## src/rtl/led_row_shifter_if.sv

```systemverilog
// Sequencer / frame-buffer / panel-pin bundle for led_row_shifter.
// test_mode exists only when LED_SHIFTER_TEST_PATTERN_EN is defined.
interface led_row_shifter_if #(
  parameter int DATA_WIDTH      = 8,
  parameter int COL_BITS        = 6,
  parameter int ROW_BITS        = 4,
  parameter int SCAN_VAL_LENGTH = 5
);
  logic                         latch_pts;
  logic                         sr_enable;
  logic [SCAN_VAL_LENGTH-1:0]   scan_val;
  logic [DATA_WIDTH-1:0]        current_bcm_bit;
  logic                         shift_reg_empty;
  logic [ROW_BITS+COL_BITS-1:0] fb_addr;
  logic                         fb_rd_en;
  logic [6*DATA_WIDTH-1:0]      fb_rdata;
  logic                         r0, g0, b0, r1, g1, b1;
`ifdef LED_SHIFTER_TEST_PATTERN_EN
  logic                         test_mode;

  modport master (
    output latch_pts, sr_enable, scan_val, current_bcm_bit, fb_rdata, test_mode,
    input  shift_reg_empty, fb_addr, fb_rd_en, r0, g0, b0, r1, g1, b1
  );
  modport slave (
    input  latch_pts, sr_enable, scan_val, current_bcm_bit, fb_rdata, test_mode,
    output shift_reg_empty, fb_addr, fb_rd_en, r0, g0, b0, r1, g1, b1
  );
`else
  modport master (
    output latch_pts, sr_enable, scan_val, current_bcm_bit, fb_rdata,
    input  shift_reg_empty, fb_addr, fb_rd_en, r0, g0, b0, r1, g1, b1
  );
  modport slave (
    input  latch_pts, sr_enable, scan_val, current_bcm_bit, fb_rdata,
    output shift_reg_empty, fb_addr, fb_rd_en, r0, g0, b0, r1, g1, b1
  );
`endif
endinterface

```

## src/rtl/led_row_shifter.sv

```systemverilog
// LED matrix row serializer: streams one column pair per cycle from a 1-cycle-latency frame buffer.
// Optional LED_SHIFTER_TEST_PATTERN_EN adds test_mode, replacing RAM data with a generated pattern.
module led_row_shifter #(
  parameter int MATRIX_WIDTH    = 64,
  parameter int MATRIX_HEIGHT   = 32,
  parameter int DATA_WIDTH      = 8,
  parameter int COL_BITS        = 6,
  parameter int ROW_BITS        = 4,
  parameter int SCAN_VAL_LENGTH = 5
) (
  input  logic             clk,
  input  logic             n_rst,
  led_row_shifter_if.slave bus
);

  localparam logic [COL_BITS-1:0] LAST_COL = COL_BITS'(MATRIX_WIDTH - 1);

  typedef enum logic {IDLE, SHIFT} state_t;

  state_t                  state, state_nxt;
  logic [COL_BITS-1:0]     col_cnt, col_nxt;
  logic [ROW_BITS-1:0]     row_q;
  logic [DATA_WIDTH-1:0]   bit_q;

  logic                    latch_go;
  logic                    col_last;
  logic                    tp_on;
  logic                    rd_raw;
  logic [ROW_BITS-1:0]     row_in;
  logic [ROW_BITS-1:0]     addr_row;
  logic [COL_BITS-1:0]     addr_col;
  logic [6*DATA_WIDTH-1:0] pix;

  // Selected BCM bit of one channel; an index past the channel width yields 0.
  function automatic logic pick_bit(input logic [DATA_WIDTH-1:0] chan,
                                    input logic [DATA_WIDTH-1:0] idx);
    return |(chan & (DATA_WIDTH'(1) << idx));
  endfunction

  // Row pair wraps within the top half; for a power-of-two height this is the low ROW_BITS.
  assign row_in   = ROW_BITS'(bus.scan_val % SCAN_VAL_LENGTH'(MATRIX_HEIGHT / 2));
  assign latch_go = bus.latch_pts & n_rst;
  assign col_last = (state == SHIFT) && (col_cnt == LAST_COL);

`ifdef LED_SHIFTER_TEST_PATTERN_EN
  logic [DATA_WIDTH-1:0] pat_r, pat_g0, pat_g1, pat_b;

  assign tp_on  = bus.test_mode;
  assign pat_r  = DATA_WIDTH'(int'(col_cnt) * 4);
  assign pat_g0 = DATA_WIDTH'(int'(row_q) * 16);
  assign pat_g1 = DATA_WIDTH'((int'(row_q) + 8) * 16);
  assign pat_b  = DATA_WIDTH'(8'hFF);
  assign pix    = tp_on ? {pat_b, pat_g1, pat_r, pat_b, pat_g0, pat_r} : bus.fb_rdata;
`else
  assign tp_on  = 1'b0;
  assign pix    = bus.fb_rdata;
`endif

  always_ff @(posedge clk or negedge n_rst) begin
    if (!n_rst) begin
      state   <= IDLE;
      col_cnt <= '0;
      row_q   <= '0;
      bit_q   <= '0;
    end else begin
      state   <= state_nxt;
      col_cnt <= col_nxt;
      if (latch_go) begin
        row_q <= row_in;
        bit_q <= bus.current_bcm_bit;
      end
    end
  end

  // A stall re-reads the current column so fb_rdata stays valid for it next cycle.
  always_comb begin
    state_nxt = state;
    col_nxt   = col_cnt;
    addr_row  = row_q;
    addr_col  = col_cnt;
    rd_raw    = 1'b0;
    if (latch_go) begin
      state_nxt = SHIFT;
      col_nxt   = '0;
      addr_row  = row_in;
      addr_col  = '0;
      rd_raw    = 1'b1;
    end else if (state == SHIFT) begin
      rd_raw = 1'b1;
      if (bus.sr_enable) begin
        col_nxt = col_cnt + 1'b1;
        if (col_last) begin
          state_nxt = IDLE;
          rd_raw    = 1'b0;
        end else begin
          addr_col = col_cnt + 1'b1;
        end
      end
    end
  end

  always_comb begin
    bus.fb_addr         = {addr_row, addr_col};
    bus.fb_rd_en        = rd_raw & ~tp_on;
    bus.shift_reg_empty = (state == IDLE) || (col_last && bus.sr_enable);
    bus.r0 = 1'b0;
    bus.g0 = 1'b0;
    bus.b0 = 1'b0;
    bus.r1 = 1'b0;
    bus.g1 = 1'b0;
    bus.b1 = 1'b0;
    if (state == SHIFT) begin
      bus.r0 = pick_bit(pix[0*DATA_WIDTH +: DATA_WIDTH], bit_q);
      bus.g0 = pick_bit(pix[1*DATA_WIDTH +: DATA_WIDTH], bit_q);
      bus.b0 = pick_bit(pix[2*DATA_WIDTH +: DATA_WIDTH], bit_q);
      bus.r1 = pick_bit(pix[3*DATA_WIDTH +: DATA_WIDTH], bit_q);
      bus.g1 = pick_bit(pix[4*DATA_WIDTH +: DATA_WIDTH], bit_q);
      bus.b1 = pick_bit(pix[5*DATA_WIDTH +: DATA_WIDTH], bit_q);
    end
  end

endmodule

```

## src/flat_wrapper.sv

```systemverilog
// flat-port wrapper written by rule: the top's interface ports become plain ports
module led_row_shifter_flat 
#(
  parameter int MATRIX_WIDTH    = 64,
  parameter int MATRIX_HEIGHT   = 32,
  parameter int DATA_WIDTH      = 8,
  parameter int COL_BITS        = 6,
  parameter int ROW_BITS        = 4,
  parameter int SCAN_VAL_LENGTH = 5
)
  (clk, n_rst, bus_latch_pts, bus_sr_enable, bus_scan_val, bus_current_bcm_bit, bus_fb_rdata, bus_shift_reg_empty, bus_fb_addr, bus_fb_rd_en, bus_r0, bus_g0, bus_b0, bus_r1, bus_g1, bus_b1);
  led_row_shifter_if #(.DATA_WIDTH(DATA_WIDTH), .COL_BITS(COL_BITS), .ROW_BITS(ROW_BITS), .SCAN_VAL_LENGTH(SCAN_VAL_LENGTH)) bus_i ();
  input  logic clk;
  input  logic n_rst;
  input wire logic [$bits(bus_i.latch_pts)-1:0] bus_latch_pts;
  input wire logic [$bits(bus_i.sr_enable)-1:0] bus_sr_enable;
  input wire logic [$bits(bus_i.scan_val)-1:0] bus_scan_val;
  input wire logic [$bits(bus_i.current_bcm_bit)-1:0] bus_current_bcm_bit;
  input wire logic [$bits(bus_i.fb_rdata)-1:0] bus_fb_rdata;
  output wire logic [$bits(bus_i.shift_reg_empty)-1:0] bus_shift_reg_empty;
  output wire logic [$bits(bus_i.fb_addr)-1:0] bus_fb_addr;
  output wire logic [$bits(bus_i.fb_rd_en)-1:0] bus_fb_rd_en;
  output wire logic [$bits(bus_i.r0)-1:0] bus_r0;
  output wire logic [$bits(bus_i.g0)-1:0] bus_g0;
  output wire logic [$bits(bus_i.b0)-1:0] bus_b0;
  output wire logic [$bits(bus_i.r1)-1:0] bus_r1;
  output wire logic [$bits(bus_i.g1)-1:0] bus_g1;
  output wire logic [$bits(bus_i.b1)-1:0] bus_b1;
  assign bus_i.latch_pts = bus_latch_pts;
  assign bus_i.sr_enable = bus_sr_enable;
  assign bus_i.scan_val = bus_scan_val;
  assign bus_i.current_bcm_bit = bus_current_bcm_bit;
  assign bus_i.fb_rdata = bus_fb_rdata;
  assign bus_shift_reg_empty = bus_i.shift_reg_empty;
  assign bus_fb_addr = bus_i.fb_addr;
  assign bus_fb_rd_en = bus_i.fb_rd_en;
  assign bus_r0 = bus_i.r0;
  assign bus_g0 = bus_i.g0;
  assign bus_b0 = bus_i.b0;
  assign bus_r1 = bus_i.r1;
  assign bus_g1 = bus_i.g1;
  assign bus_b1 = bus_i.b1;
  led_row_shifter #(.MATRIX_WIDTH(MATRIX_WIDTH), .MATRIX_HEIGHT(MATRIX_HEIGHT), .DATA_WIDTH(DATA_WIDTH), .COL_BITS(COL_BITS), .ROW_BITS(ROW_BITS), .SCAN_VAL_LENGTH(SCAN_VAL_LENGTH)) u_core (.clk(clk), .n_rst(n_rst), .bus(bus_i));
endmodule
```

## config.mk

```make
export PLATFORM = ihp-sg13g2
export DESIGN_NAME = led_row_shifter_flat
export DESIGN_NICKNAME = d
export VERILOG_FILES = /design/src/rtl/led_row_shifter_if.sv /design/src/rtl/led_row_shifter.sv /design/src/flat_wrapper.sv
export SDC_FILE = /design/constraint.sdc
export NUM_CORES = 1
export LEC_CHECK = 0
export ABC_AREA = 1
export BUFFER_PORTS_ARGS = -buffer_cell sg13g2_buf_2
export CAP_MARGIN = 15
export CORE_MARGIN = 20
export CORE_UTILIZATION = 35
export DETAILED_ROUTE_END_ITERATION = 6
export HOLD_SLACK_MARGIN = 0.02
export PLACE_DENSITY = 0.67
export SYNTH_ARGS = -nofsm -noshare
export SYNTH_HDL_FRONTEND = slang
export SYNTH_SLANG_ARGS = --single-unit
```

## constraint.sdc

```tcl
create_clock -name clk -period 1.9 [get_ports clk]
set_clock_uncertainty 0.2 [all_clocks]
set_input_delay 0.19 -clock clk [delete_from_list [all_inputs] [get_ports clk]]
set_output_delay 0.19 -clock clk [all_outputs]
set_load 0.1 [all_outputs]
```

---- Word-level counts from Yosys, hierarchy flattened ----
Index checks and enable logic that the tools add are counted.
word-level totals
  input port bits ......................... 65
  register bits after elaboration ......... 19
  word-level logic and storage cells ...... 45
  output and inout port bits .............. 18
cells by class
  equality and inequality tests ........... 1
  bitwise operators ....................... 8
  add/subtract/negate cells ............... 1
  shift-type cells ........................ 1
  mux-type cells .......................... 18
  reductions and logical operators ........ 12
operators with widths
  kind                 number
  $and 8x8->8          6
  $reduce_or 8->1      6
  $mux 6               7
  $mux 1               10
  $shl 1x8->8 const A  1
  $add 6x1->6 const B  1
  $eq 6x6->1 const B   1
  $mux 4               1
  $reduce_bool 2->1    2
  $logic_and 1x1->1    2
  $reduce_and 2->1     1
  $and 1x1->1          1
  $logic_or 1x1->1     1
  $not 1->1            1

---- Depth between registers and ports, before layout ----
Gate-level depths: netlist of the first run.
  depth after elaboration ................. 6
  depth in mapped cells ................... 8
  depth with buffers taken out ............ 7

---- Least setup slack after synthesis of the first run ----
Ideal clock, no wire load.
  kind .................................... register to register
  start ................................... register u_core.col_cnt[2]
  end ..................................... register u_core.state
  slack ................................... -0.822 ns
  data required time ...................... 1.360 ns
  period minus slack after synthesis ...... 2.722 ns
  stages on the path, launching flop included .. 7
  path buffers ............................ 0
  setup time .............................. 0.340 ns
  arrival ................................. 2.182 ns
  path through ............................ dfrbpq_1 > and3_1 > nand2_2 > nor2_2 > nand2_2 > o21ai_1 > nand2_1
between the ends
  longest elaborated chain between the ends .. 6
ends and longest elaborated chain
  element                 RTL line               RTL
  from (decl)             led_row_shifter.sv:21  logic [COL_BITS-1:0] col_cnt, col_nxt;
  from (signal assigned)  led_row_shifter.sv:67  col_cnt <= col_nxt;
  $eq 6x6->1              led_row_shifter.sv:43  assign col_last = (state == SHIFT) && (col_cnt == LAST_COL);
  $logic_and 1x1->1       led_row_shifter.sv:43
  $mux 1 (4 in a row)     n/a
  named net bus_fb_rd_en  flat_wrapper.sv:22     output wire logic [$bits(bus_i.fb_rd_en)-1:0] bus_fb_rd_en;
  to (signal assigned)    led_row_shifter.sv:66  state <= state_nxt;
  to (decl)               led_row_shifter.sv:20  state_t state, state_nxt;
The timed path passes the listed nets, and every way through them passes these cells.
A chain may end at the register's enable or synchronous reset.

---- Final worst setup path of the first run ----
  start ................................... register u_core.bit_q[4]
  end ..................................... output bus_b0
between the ends
  longest elaborated chain between the ends .. 4
ends and longest elaborated chain
  element                 RTL line                RTL
  from (decl)             led_row_shifter.sv:23   logic [DATA_WIDTH-1:0] bit_q;
  from (signal assigned)  led_row_shifter.sv:70   bit_q <= bus.current_bcm_bit;
  $shl 1x8->8             led_row_shifter.sv:37   return |(chan & (DATA_WIDTH'(1) << idx));
  $and 8x8->8             led_row_shifter.sv:37
  $reduce_or 8->1         led_row_shifter.sv:37
  $mux 1                  led_row_shifter.sv:112  if (state == SHIFT) begin
  to (decl)               flat_wrapper.sv:25      output wire logic [$bits(bus_i.b0)-1:0] bus_b0;
No other way between the ends.

==> metrics.txt, run 1 <==
# TYPE chip_impl_metric gauge
chip_impl_metric{name="total_switching_power",unit="W"} 0.000337
chip_impl_metric{name="flow.area_growth_from_synthesis",unit="%"} 49.8
chip_impl_metric{name="firstDrtPassIters",unit=""} 4
chip_impl_metric{name="gr-usage-metal3",unit="%"} 10.6
chip_impl_metric{name="design.core.area",unit="sq um"} 6710
chip_impl_metric{name="drv_fanout",unit=""} 0
chip_impl_metric{name="report.final.setup_viol",unit=""} 0
chip_impl_info{name="crit_path_end_kind",value="primary output"} 1
chip_impl_metric{name="layout_worst_path_cycle_share",unit="%"} 93.2
chip_impl_metric{name="synth.avg_cell_area",unit="sq um"} 13.2
chip_impl_metric{name="grt_start_max_net_pins",unit=""} 9
chip_impl_info{name="ys_top_cells_by_area",value="dfrbpq_1 (37%), nand3_1 (18%), nand2_1 (8.3%)"} 1
chip_impl_metric{name="post_synth_xor_area_fraction",unit="%"} 0
chip_impl_metric{name="placed_cells",unit=""} 278
chip_impl_info{name="crit_path_start_kind",value="flip-flop"} 1
chip_impl_metric{name="fill_cells",unit=""} 386
chip_impl_metric{name="fin_crit",unit="ps"} 1770
chip_impl_metric{name="synth_largest_type_area_fraction",unit="%"} 36.8
chip_impl_info{name="holdCritPathClass",value="in -> async"} 1
chip_impl_info{name="yosys.cell_count.top_type",value="nand3_1"} 1
chip_impl_metric{name="critPathMaxFanout",unit=""} 6
chip_impl_metric{name="avgViaCountPerCell",unit=""} 5.27
chip_impl_metric{name="internal-power",unit="W"} 0.000886
chip_impl_metric{name="setup_ws_final",unit="ps"} 128
chip_impl_metric{name="flops_latches_synth",unit=""} 19
chip_impl_metric{name="post_layout_nonfiller_instances",unit=""} 297
chip_impl_metric{name="post_synth_instance_area",unit="sq um"} 2530
chip_impl_metric{name="power_per_cell_area",unit="nW/um^2"} 323
chip_impl_info{name="yosys.area.top_type",value="dfrbpq_1"} 1
chip_impl_metric{name="reg2reg_setup_slack",unit="ps"} 760
chip_impl_metric{name="clock_latency",unit="ps"} 190
chip_impl_metric{name="dr_total_vias",unit=""} 1564
chip_impl_info{name="status",value="finished clean"} 1
chip_impl_metric{name="power_frac_comb",unit="%"} 34.3
chip_impl_info{name="clk_root_buffer_cell",value="buf_4"} 1
chip_impl_metric{name="synth_sequential_area_ratio",unit="%"} 36.8
chip_impl_metric{name="max-cap-violations",unit=""} 0
chip_impl_metric{name="compound_gate_fraction_of_synth_area",unit="%"} 6.10
chip_impl_metric{name="ant_diodes",unit=""} 0
chip_impl_metric{name="dpl.hpwl",unit="microns"} 5700
chip_impl_metric{name="power.sequential.fraction",unit="%"} 50.5
chip_impl_metric{name="die_width",unit="microns"} 125
chip_impl_metric{name="gpl_wtd_cong",unit=""} 0.584
chip_impl_metric{name="grt.total_usage",unit="%"} 5.96
chip_impl_metric{name="remaining_drc_errors",unit=""} 0
chip_impl_info{name="synth_flop_cell",value="dfrbpq_1"} 1
chip_impl_metric{name="final_net_count",unit=""} 363
chip_impl_metric{name="floorplan.die.height",unit="microns"} 125
chip_impl_metric{name="power.ir.vdd_worst",unit="uV"} 2100
chip_impl_metric{name="port_buffers",unit=""} 81
chip_impl_metric{name="total_leakage_power",unit="nW"} 211
chip_impl_metric{name="synthCells",unit=""} 191
chip_impl_metric{name="fin_hold_ws",unit="ps"} 33.6
chip_impl_metric{name="ant_nets",unit=""} 0
chip_impl_metric{name="drive_gt1_share",unit="%"} 34.7
chip_impl_metric{name="path_clk_slew",unit="ps"} 40
chip_impl_metric{name="cp_data_required_time",unit="ps"} 1510
chip_impl_metric{name="gr-usage-metal2",unit="%"} 13.6
chip_impl_info{name="synth_comb_area_leader",value="simple AND/OR/NAND/NOR gates"} 1
chip_impl_metric{name="first_pass_grt_wire_length",unit="microns"} 10300
chip_impl_metric{name="minimum_setup_slack_after_placement",unit="ps"} 213
chip_impl_metric{name="achievable-frequency",unit="MHz"} 564
chip_impl_metric{name="initial_antenna_violation_count",unit=""} 0
chip_impl_metric{name="critical_path_arrival",unit="ps"} 1380
chip_impl_metric{name="vias_in_the_first_global_route",unit=""} 1617
chip_impl_metric{name="fp.dieArea",unit="sq um"} 15600
chip_impl_metric{name="htree_levels",unit=""} 2
chip_impl_metric{name="power_switching_share",unit="%"} 27.5
chip_impl_metric{name="cts_made_buffers",unit=""} 5
chip_impl_metric{name="grt_overflow",unit=""} 0
chip_impl_metric{name="detail_route.iter0.violations",unit=""} 62
chip_impl_metric{name="clkPwrFrac",unit="%"} 15.2
chip_impl_metric{name="routed_wl",unit="microns"} 6890
chip_impl_metric{name="post_synth_mux_area_share",unit="%"} 7.17
chip_impl_metric{name="well_tap_count",unit=""} 0
chip_impl_metric{name="final-hold-violation-count",unit=""} 0
chip_impl_metric{name="use_metal4",unit="%"} 0
chip_impl_metric{name="worst_pin_slew",unit="ps"} 218
chip_impl_info{name="timing_worst_setup_path_type",value="reg -> out"} 1
chip_impl_metric{name="slew_headroom",unit="%"} 91.3
chip_impl_metric{name="ctsLongestPathBuffers",unit=""} 2
chip_impl_metric{name="synth_simple_gate_area_share",unit="%"} 41.8
chip_impl_metric{name="total_i_o_pin_count",unit=""} 83
chip_impl_metric{name="slew_viol_final",unit=""} 0
chip_impl_metric{name="std_cell_rows",unit=""} 21
chip_impl_info{name="cts_tree",value="done"} 1
chip_impl_metric{name="initial_core_util",unit="%"} 37.7
chip_impl_info{name="grt-busiest-layer",value="Metal2"} 1
chip_impl_metric{name="syn-num-nets",unit=""} 256
chip_impl_metric{name="yosys.cell_types.count",unit=""} 19
chip_impl_info{name="post_synth_top_cells",value="nand3_1 (50), nand2_1 (29), nor2_1 (22)"} 1
chip_impl_metric{name="routed_wire_length_per_instance",unit="microns"} 23.2
chip_impl_metric{name="cts_num_sinks",unit=""} 19
chip_impl_metric{name="number_of_warning_messages_in_the_yosys_log",unit=""} 1
==> critical path, cell delays in order, from the launching register on <==
cell and delay [ps]:
dfrbpq_1 190, nor2_2 70, nand3_1 160, nor2b_2 130, buf_1 170, nand3_1 90
nand2_1 60, nor2_1 40, a21oi_1 90, buf_4 190
==> layer usage <==
| layer | wire length (microns) | vias up | part of all wire (%) |
|---|---|---|---|
| Metal5 | 0 | - | 0 |
| Metal4 | 50 | 0 | 0.73 |
| Metal3 | 3470 | 10 | 50 |
| Metal2 | 3370 | 690 | 49 |
| Metal1 | - | 864 | - |
==> registers in the layout, summed over array words and instances (netlist names) <==
name and flops:
u_core.bit_q 8, u_core.col_cnt 6, u_core.row_q 4, u_core.state 1
==> cells in the final DEF (no fill, tap or decap) <==
cell / n
nand2_1: 28
mux2_1: 10
buf_2: 71
buf_1: 16
and2_1: 1
nand2_2: 5
dfrbpq_1: 19
buf_16: 7
and3_1: 1
nand2b_1: 4
nor3_1: 2
buf_4: 11
inv_1: 14
nor2_1: 22
nand3_1: 50
a21oi_1: 13
nor2_2: 5
dlygate4sd3_1: 9
nor2b_1: 1
o21ai_1: 4
nor2b_2: 4
==> final cells by class <==
class | instances | area, sq um | share of cell area, %
clock buffer | 5 | 72.6 | 1.92
clock inverter | 1 | 5.44 | 0.144
inverter | 13 | 70.8 | 1.87
multi-input combinational | 150 | 1400 | 36.9
sequential | 19 | 931 | 24.6
timing repair buffer | 109 | 1310 | 34.6
==> timing repair <==
| item | 4_1_cts | 5_1_grt |
|---|---|---|
| resized for setup | 1 | 7 |
| endpoints found under the setup margin | 1 | 6 |
| endpoints found under the hold margin | 9 | 0 |
| hold buffers | 9 | 0 |
| setup buffers | 0 | 4 |
==> power groups by stage <==
| stage | registers [W] | clock network [W] | logic (W) |
|---|---|---|---|
| finish | 0.000618 | 0.000186 | 0.000419 |
| global route | 0.000622 | 0.000204 | 0.000442 |
| CTS | 0.000618 | 0.000189 | 0.000418 |
| detailed placement | 0.000623 | 0 | 0.000405 |
| global placement | 0.000621 | 0 | 0.000403 |
| floorplan | 0.000617 | 0 | 0.000226 |
==> worst paths after layout <==
kind,to,startpoint,depth (start not counted)
min in group clk,u_core.row_q[3],bus_scan_val[3],2
worst min-delay path,u_core.col_cnt[4],n_rst,1
worst max-delay path,bus_b0,u_core.bit_q[4],9
max in group asynchronous,u_core.bit_q[6],n_rst,3
worst min register to register,u_core.bit_q[0],u_core.bit_q[0],2
worst max register to register,u_core.state,u_core.col_cnt[2],6
==> logic make-up (layout without fill, tap and decap cells) <==
kind of cell	after synthesis	after routing
mux	10	10
simple gates	123	123
compound gates	17	17
flops	19	19
buf+inv	22	128
==> metrics by stage <==
| step | setup TNS [ps] | area, sq um | total power [W] | utilization, % |
|---|---|---|---|---|
| finish | 0 | 3790 | 0.00122 | 56.5 |
| global route | -1.95 | 3790 | 0.00127 | 56.5 |
| CTS | 0 | 3730 | 0.00122 | 55.6 |
| detailed placement | 0 | 3500 | 0.00103 | 52.2 |
| global placement | 0 | 3500 | 0.00102 | 52.2 |
| floorplan | -880 | 2530 | 0.000842 | - |
Power figures use the tool's default switching activity.
==> inputs of run 2 (changes only) <==
--- a/config.mk
+++ b/config.mk
@@ -9,10 +9,10 @@
 export BUFFER_PORTS_ARGS = -buffer_cell sg13g2_buf_2
 export CAP_MARGIN = 15
 export CORE_MARGIN = 20
-export CORE_UTILIZATION = 35
+export CORE_UTILIZATION = 45
 export DETAILED_ROUTE_END_ITERATION = 6
 export HOLD_SLACK_MARGIN = 0.02
-export PLACE_DENSITY = 0.67
+export PLACE_DENSITY = 0.82
 export SYNTH_ARGS = -nofsm -noshare
 export SYNTH_HDL_FRONTEND = slang
 export SYNTH_SLANG_ARGS = --single-unit
==> metrics.txt, run 2 (same netlist as run 1, synthesis figures left out) <==
# TYPE chip_impl_metric gauge
chip_impl_metric{name="largest_reg_flops",unit=""} 8
chip_impl_metric{name="first_pass_grt_wire_length",unit="microns"} 10300
chip_impl_metric{name="fp.dieArea",unit="sq um"} 13200
chip_impl_metric{name="worst-r2r-cell-count",unit=""} 6
chip_impl_metric{name="power_switching_share",unit="%"} 28.2
chip_impl_metric{name="crit_path_max_incr_delay",unit="ps"} 230
chip_impl_metric{name="reg2reg_setup_slack",unit="ps"} 760
chip_impl_info{name="timing_worst_setup_path_type",value="reg -> out"} 1
chip_impl_metric{name="critPathMaxFanout",unit=""} 8
chip_impl_metric{name="die_width",unit="microns"} 115
chip_impl_metric{name="remaining_drc_errors",unit=""} 0
chip_impl_info{name="final_common_cell",value="buf_2"} 1
chip_impl_metric{name="std_cell_rows",unit=""} 19
chip_impl_metric{name="amount_of_wire_on_metal3_after_detailed_routing",unit="microns"} 3090
chip_impl_metric{name="avgViaCountPerCell",unit=""} 5.33
chip_impl_metric{name="setup_ws_final",unit="ps"} 148
chip_impl_metric{name="critical_path_arrival",unit="ps"} 1360
chip_impl_info{name="holdCritPathClass",value="in -> async"} 1
chip_impl_metric{name="design.core.area",unit="sq um"} 5340
chip_impl_metric{name="area_occupied_by_multi_input_gates",unit="sq um"} 1400
chip_impl_metric{name="final.setup.tns",unit="ps"} 0
chip_impl_metric{name="well_tap_count",unit=""} 0
chip_impl_metric{name="power.ir.vdd_worst",unit="uV"} 5410
chip_impl_metric{name="htree_levels",unit=""} 2
chip_impl_metric{name="clock_latency",unit="ps"} 190
chip_impl_info{name="largest_registers",value="u_core.bit_q (8), u_core.col_cnt (6), u_core.row_q (4)"} 1
chip_impl_info{name="status",value="finished clean"} 1
chip_impl_metric{name="initial_antenna_violation_count",unit=""} 0
chip_impl_metric{name="achievable-frequency",unit="MHz"} 571
chip_impl_info{name="cts_tree",value="done"} 1
chip_impl_metric{name="internal-power",unit="W"} 0.000877
chip_impl_metric{name="ant_nets",unit=""} 0
chip_impl_metric{name="grt_start_max_net_pins",unit=""} 9
chip_impl_metric{name="minimum_setup_slack_after_placement",unit="ps"} 269
chip_impl_info{name="crit_chain",value="nor2_2, nand3_1, nor2b_2, buf_2, nand3_1, nand2_1, nor2_1, a21oi_1, buf_2"} 1
chip_impl_metric{name="final_net_count",unit=""} 360
chip_impl_metric{name="report.final.setup_viol",unit=""} 0
chip_impl_metric{name="register_area",unit="sq um"} 931
chip_impl_info{name="commonest_cells_after_routing_fill_and_taps_aside",value="buf_2 (74), nand3_1 (50), nand2_1 (28)"} 1
chip_impl_metric{name="postLayoutCoreUtil",unit="%"} 70.2
chip_impl_info{name="top_register",value="u_core.bit_q"} 1
chip_impl_metric{name="drive_gt1_share",unit="%"} 35.7
chip_impl_metric{name="post_layout_nonfiller_instances",unit=""} 294
chip_impl_info{name="reg2reg_to",value="u_core.col_cnt[5]"} 1
chip_impl_metric{name="dpl.hpwl",unit="microns"} 5630
chip_impl_metric{name="grt.total_usage",unit="%"} 7.30
chip_impl_metric{name="port_buffers",unit=""} 81
chip_impl_metric{name="cp.buffers_inverters",unit=""} 2
chip_impl_metric{name="fin_crit",unit="ps"} 1750
chip_impl_metric{name="power.sequential.fraction",unit="%"} 50.5
chip_impl_metric{name="drv_fanout",unit=""} 0
chip_impl_metric{name="routed_wl",unit="microns"} 7050
chip_impl_metric{name="routed_wire_length_per_instance",unit="microns"} 24.0
chip_impl_metric{name="total_switching_power",unit="W"} 0.000345
chip_impl_metric{name="dr_total_vias",unit=""} 1567
chip_impl_metric{name="ctsLongestPathBuffers",unit=""} 2
chip_impl_metric{name="ant_diodes",unit=""} 0
chip_impl_metric{name="gpl_wtd_cong",unit=""} 0.533
chip_impl_metric{name="cts_made_buffers",unit=""} 5
chip_impl_metric{name="drt-metal2-wl",unit="microns"} 3870
chip_impl_metric{name="firstDrtPassIters",unit=""} 4
chip_impl_metric{name="total_i_o_pin_count",unit=""} 83
chip_impl_metric{name="worst_pin_slew",unit="ps"} 225
chip_impl_metric{name="slew_headroom",unit="%"} 91.0
chip_impl_metric{name="detail_route.iter0.violations",unit=""} 96
chip_impl_metric{name="final-hold-violation-count",unit=""} 0
chip_impl_metric{name="grt_overflow",unit=""} 0
chip_impl_metric{name="power_frac_comb",unit="%"} 33.8
chip_impl_info{name="cpMaxStageDelayCell",value="buf_2"} 1
chip_impl_metric{name="vias_in_the_first_global_route",unit=""} 1553
chip_impl_metric{name="cp_data_required_time",unit="ps"} 1510
chip_impl_metric{name="flow.area_growth_from_synthesis",unit="%"} 48.4
chip_impl_info{name="crit_path_start_kind",value="flip-flop"} 1
chip_impl_metric{name="max-cap-violations",unit=""} 0
chip_impl_metric{name="metal4RoutedLength",unit="microns"} 82
chip_impl_info{name="crit_path_end_kind",value="primary output"} 1
chip_impl_metric{name="path_clk_slew",unit="ps"} 40
chip_impl_metric{name="clkPwrFrac",unit="%"} 15.7
chip_impl_metric{name="floorplan.die.height",unit="microns"} 115
chip_impl_info{name="clk_root_buffer_cell",value="buf_4"} 1
chip_impl_metric{name="layout_worst_path_cycle_share",unit="%"} 92.2
chip_impl_metric{name="cts_num_sinks",unit=""} 19
chip_impl_metric{name="fill_cells",unit=""} 252
chip_impl_metric{name="slew_viol_final",unit=""} 0
chip_impl_metric{name="power_per_cell_area",unit="nW/um^2"} 326
chip_impl_metric{name="initial_core_util",unit="%"} 47.3
chip_impl_info{name="rsz0062_at_grt",value="no"} 1
chip_impl_info{name="timing.rr.start",value="u_core.col_cnt[2]"} 1
chip_impl_metric{name="total_leakage_power",unit="nW"} 134
chip_impl_metric{name="design_power_total",unit="W"} 0.00122
chip_impl_info{name="path_delay_family",value="simple AND/OR/NAND/NOR gates"} 1
chip_impl_metric{name="placed_cells",unit=""} 278
==> run 2: cell count changes in the layout (fill, tap and decap cells not counted) <==
| cell | change |
|---|---|
| buf_1 | -5 |
| buf_4 | -2 |
| buf_16 | -1 |
| buf_2 | +3 |
| buf_8 | +2 |
==> run 2: worst max path at each step <==
| stage | from | to | slack, ps | cells past startpoint |
|---|---|---|---|---|
| 6_report | u_core.bit_q[5] | bus_b0 | 150 | 9 |
| 5_1_grt | u_core.bit_q[4] | bus_b1 | 8 | 9 |
| 4_1_cts | u_core.bit_q[4] | bus_g1 | 50 | 9 |
| 3_5_place_dp | u_core.bit_q[4] | bus_g1 | 270 | 9 |
| 3_3_place_gp | u_core.bit_q[4] | bus_g1 | 290 | 9 |
| 2_1_floorplan | u_core.col_cnt[2] | u_core.state | -480 | 6 |
==> run 2: what timing repair did <==
action / in CTS / in global routing
hold buffers: 9 / 0
endpoints found under the hold margin: 9 / 0
resized for setup: 0 / 8
endpoints found under the setup margin: 0 / 6
setup buffers: 0 / 1
==> run 2: layer usage <==
layer   vias up  GRT usage (%)  share of wire (%)
Metal4        0              0                1.2
Metal1      859              -                  -
Metal5        -              0                  0
Metal2      683           19.7                 55
Metal3       25           10.7                 44
==> run 2: cell type report <==
type,instances,share of cell area [%]
clock buffer,5,1.93
clock inverter,1,0.145
inverter,13,1.89
sequential,19,24.8
multi-input combinational,150,37.2
timing repair buffer,106,34.0
==> run 2: through the flow <==
stage | hold slack [ps] | cell area, sq um
floorplan | 79.8 | 2530
global placement | 96.2 | 3480
detailed placement | 114 | 3480
CTS | 38.2 | 3700
global route | 32.0 | 3750
finish | 40.5 | 3750
==> run 2: power by group through the flow <==
stage | clock network [W] | logic (W) | registers, W
final | 0.000192 | 0.000413 | 0.000617
after detailed placement | 0 | 0.000395 | 0.000622
after floorplan | 0 | 0.000226 | 0.000617
after CTS | 0.000193 | 0.000407 | 0.000617
after global placement | 0 | 0.000389 | 0.000621
after global routing | 0.000211 | 0.000434 | 0.000621
==> inputs of run 3 (changes only) <==
--- a/config.mk
+++ b/config.mk
@@ -7,7 +7,6 @@
 export LEC_CHECK = 0
 export ABC_AREA = 1
 export BUFFER_PORTS_ARGS = -buffer_cell sg13g2_buf_2
-export CAP_MARGIN = 15
 export CORE_MARGIN = 20
 export CORE_UTILIZATION = 45
 export DETAILED_ROUTE_END_ITERATION = 6
==> constraint.sdc (replaced) <==
create_clock -name clk -period 2.1 [get_ports clk]
set_clock_uncertainty 0.2 [all_clocks]
set_input_delay 0.21 -clock clk [delete_from_list [all_inputs] [get_ports clk]]
set_output_delay 0.21 -clock clk [all_outputs]
set_load 0.1 [all_outputs]
==> metrics.txt, run 3 (same netlist as run 1, synthesis figures left out) <==
# TYPE chip_impl_metric gauge
chip_impl_info{name="status",value="finished clean"} 1
chip_impl_metric{name="drt-metal2-wl",unit="microns"} 3450
chip_impl_metric{name="ctsLongestPathBuffers",unit=""} 2
chip_impl_metric{name="fp.dieArea",unit="sq um"} 13200
chip_impl_metric{name="well_tap_count",unit=""} 0
chip_impl_metric{name="power.ir.vdd_worst",unit="uV"} 5140
chip_impl_metric{name="largest_reg_flops",unit=""} 8
chip_impl_metric{name="achievable-frequency",unit="MHz"} 528
chip_impl_metric{name="final-hold-violation-count",unit=""} 0
chip_impl_metric{name="grt.total_usage",unit="%"} 6.80
chip_impl_metric{name="cts-resized-gates",unit=""} 0
chip_impl_metric{name="dr_total_vias",unit=""} 1542
chip_impl_metric{name="power_per_cell_area",unit="nW/um^2"} 297
chip_impl_info{name="holdCritPathClass",value="in -> reg"} 1
chip_impl_metric{name="first_pass_grt_wire_length",unit="microns"} 9850
chip_impl_metric{name="slew_viol_final",unit=""} 0
chip_impl_info{name="timing.rr.start",value="u_core.col_cnt[2]"} 1
chip_impl_metric{name="floorplan.die.height",unit="microns"} 115
chip_impl_info{name="crit_path_start_kind",value="flip-flop"} 1
chip_impl_metric{name="slew_headroom",unit="%"} 91.1
chip_impl_metric{name="gpl_wtd_cong",unit=""} 0.532
chip_impl_metric{name="post_cts.repair.setup_buffers",unit=""} 0
chip_impl_info{name="rsz0062_at_grt",value="no"} 1
chip_impl_metric{name="max-cap-violations",unit=""} 0
chip_impl_metric{name="routed_wire_length_per_instance",unit="microns"} 23.1
chip_impl_metric{name="routed_wl",unit="microns"} 6740
chip_impl_metric{name="amount_of_wire_on_metal3_after_detailed_routing",unit="microns"} 3200
chip_impl_metric{name="reg2reg_setup_slack",unit="ps"} 950
chip_impl_metric{name="initial_core_util",unit="%"} 47.3
chip_impl_info{name="clk_root_buffer_cell",value="buf_4"} 1
chip_impl_metric{name="grt_start_max_net_pins",unit=""} 9
chip_impl_metric{name="flow.area_growth_from_synthesis",unit="%"} 36.4
chip_impl_info{name="timing_worst_setup_path_type",value="reg -> out"} 1
chip_impl_metric{name="clock_latency",unit="ps"} 180
chip_impl_metric{name="drive_gt1_share",unit="%"} 34.2
chip_impl_info{name="reg2reg_to",value="u_core.state"} 1
chip_impl_metric{name="die_width",unit="microns"} 115
chip_impl_metric{name="initial_antenna_violation_count",unit=""} 0
chip_impl_info{name="largest_registers",value="u_core.bit_q (8), u_core.col_cnt (6), u_core.row_q (4)"} 1
chip_impl_metric{name="post_layout_nonfiller_instances",unit=""} 292
chip_impl_metric{name="report.final.setup_viol",unit=""} 0
chip_impl_metric{name="critPathMaxFanout",unit=""} 8
chip_impl_metric{name="critical_path_arrival",unit="ps"} 1480
chip_impl_metric{name="drv_fanout",unit=""} 0
chip_impl_metric{name="total_i_o_pin_count",unit=""} 83
chip_impl_metric{name="cp_data_required_time",unit="ps"} 1690
chip_impl_info{name="final_common_cell",value="buf_2"} 1
chip_impl_metric{name="placed_cells",unit=""} 278
chip_impl_info{name="commonest_cells_after_routing_fill_and_taps_aside",value="buf_2 (81), nand3_1 (50), nand2_1 (28)"} 1
chip_impl_metric{name="layout_worst_path_cycle_share",unit="%"} 90.2
chip_impl_metric{name="path_clk_slew",unit="ps"} 40
chip_impl_metric{name="firstDrtPassIters",unit=""} 4
chip_impl_metric{name="metal4RoutedLength",unit="microns"} 81
chip_impl_metric{name="design_power_total",unit="W"} 0.00103
chip_impl_metric{name="grt_overflow",unit=""} 0
chip_impl_metric{name="remaining_drc_errors",unit=""} 0
chip_impl_metric{name="worst-r2r-cell-count",unit=""} 6
chip_impl_metric{name="fin_crit",unit="ps"} 1890
chip_impl_info{name="cts_tree",value="done"} 1
chip_impl_metric{name="port_buffers",unit=""} 81
chip_impl_metric{name="ant_diodes",unit=""} 0
chip_impl_metric{name="total_leakage_power",unit="nW"} 140
chip_impl_metric{name="worst_pin_slew",unit="ps"} 222
chip_impl_metric{name="std_cell_rows",unit=""} 19
chip_impl_metric{name="cts_made_buffers",unit=""} 5
chip_impl_metric{name="detail_route.iter0.violations",unit=""} 78
chip_impl_info{name="endpoint",value="bus_b0"} 1
chip_impl_metric{name="avgViaCountPerCell",unit=""} 5.28
chip_impl_metric{name="htree_levels",unit=""} 2
chip_impl_metric{name="postLayoutCoreUtil",unit="%"} 64.6
chip_impl_metric{name="cts_num_sinks",unit=""} 19
chip_impl_info{name="startpoint",value="u_core.bit_q[4]"} 1
chip_impl_metric{name="ant_nets",unit=""} 0
chip_impl_metric{name="final_net_count",unit=""} 358
chip_impl_metric{name="vias_in_the_first_global_route",unit=""} 1617
chip_impl_info{name="crit_path_end_kind",value="primary output"} 1
chip_impl_info{name="top_register",value="u_core.bit_q"} 1
chip_impl_metric{name="design.core.area",unit="sq um"} 5340
chip_impl_metric{name="dpl.hpwl",unit="microns"} 5640
==> run 3: how the worst min path moves through the flow <==
stage | end | startpoint | cells past startpoint | slack, ps
global route | u_core.row_q[3] | bus_scan_val[3] | 2 | 30
finish | u_core.row_q[3] | bus_scan_val[3] | 2 | 30
CTS | u_core.bit_q[6] | bus_current_bcm_bit[6] | 2 | 20
global placement | u_core.bit_q[0] | u_core.bit_q[0] | 2 | 90
floorplan | u_core.bit_q[0] | u_core.bit_q[0] | 2 | 80
detailed placement | u_core.bit_q[0] | u_core.bit_q[0] | 2 | 110
==> run 3: layout make-up <==
| type | instances | area (sq um) |
|---|---|---|
| fill | 295 | 1890 |
| multi-input combinational | 150 | 1400 |
| timing repair buffer | 104 | 974 |
| sequential | 19 | 931 |
| clock buffer | 5 | 72.6 |
| inverter | 13 | 70.8 |
| clock inverter | 1 | 5.44 |
==> run 3: routing by layer <==
metal   vias up  share of wire, %  track usage, %
Metal3       16                48            11.2
Metal4        0               1.2               0
Metal5        -                 0               0
Metal2      671                51            16.7
Metal1      855                 -               -
==> run 3: what timing repair did <==
| item | 4_1_cts | 5_1_grt |
|---|---|---|
| hold endpoints to repair | 6 | 2 |
| hold buffers | 6 | 2 |
| endpoints found under the setup margin | 0 | 0 |
==> run 3: stage by stage <==
step	area, sq um	setup WS (ps)	TNS, ps	hold WS [ps]
2_1_floorplan	2530	-281	-500	79.8
3_3_place_gp	3240	439	0	90.1
3_5_place_dp	3240	401	0	111
4_1_cts	3420	204	0	23.7
5_1_grt	3450	21.6	0	26.9
6_report	3450	206	0	29.8
==> run 3: where the power goes <==
group / total [W] / internal (W) / switching, W
sequential: 0.000559 / 0.000539 / 0.0000193
combinational: 0.000298 / 0.000103 / 0.000196
clock: 0.000169 / 0.0000889 / 0.0000805
total: 0.00103 / 0.000731 / 0.000295
==> run 3: worst max-delay path: stages, from the launching register on <==
cell and delay (ps):
dfrbpq_1 190, nor2_2 80, nand3_1 150, nor2b_2 150, buf_1 210, nand3_1 100, nand2_1 60, nor2_1 50
a21oi_1 90, buf_2 240
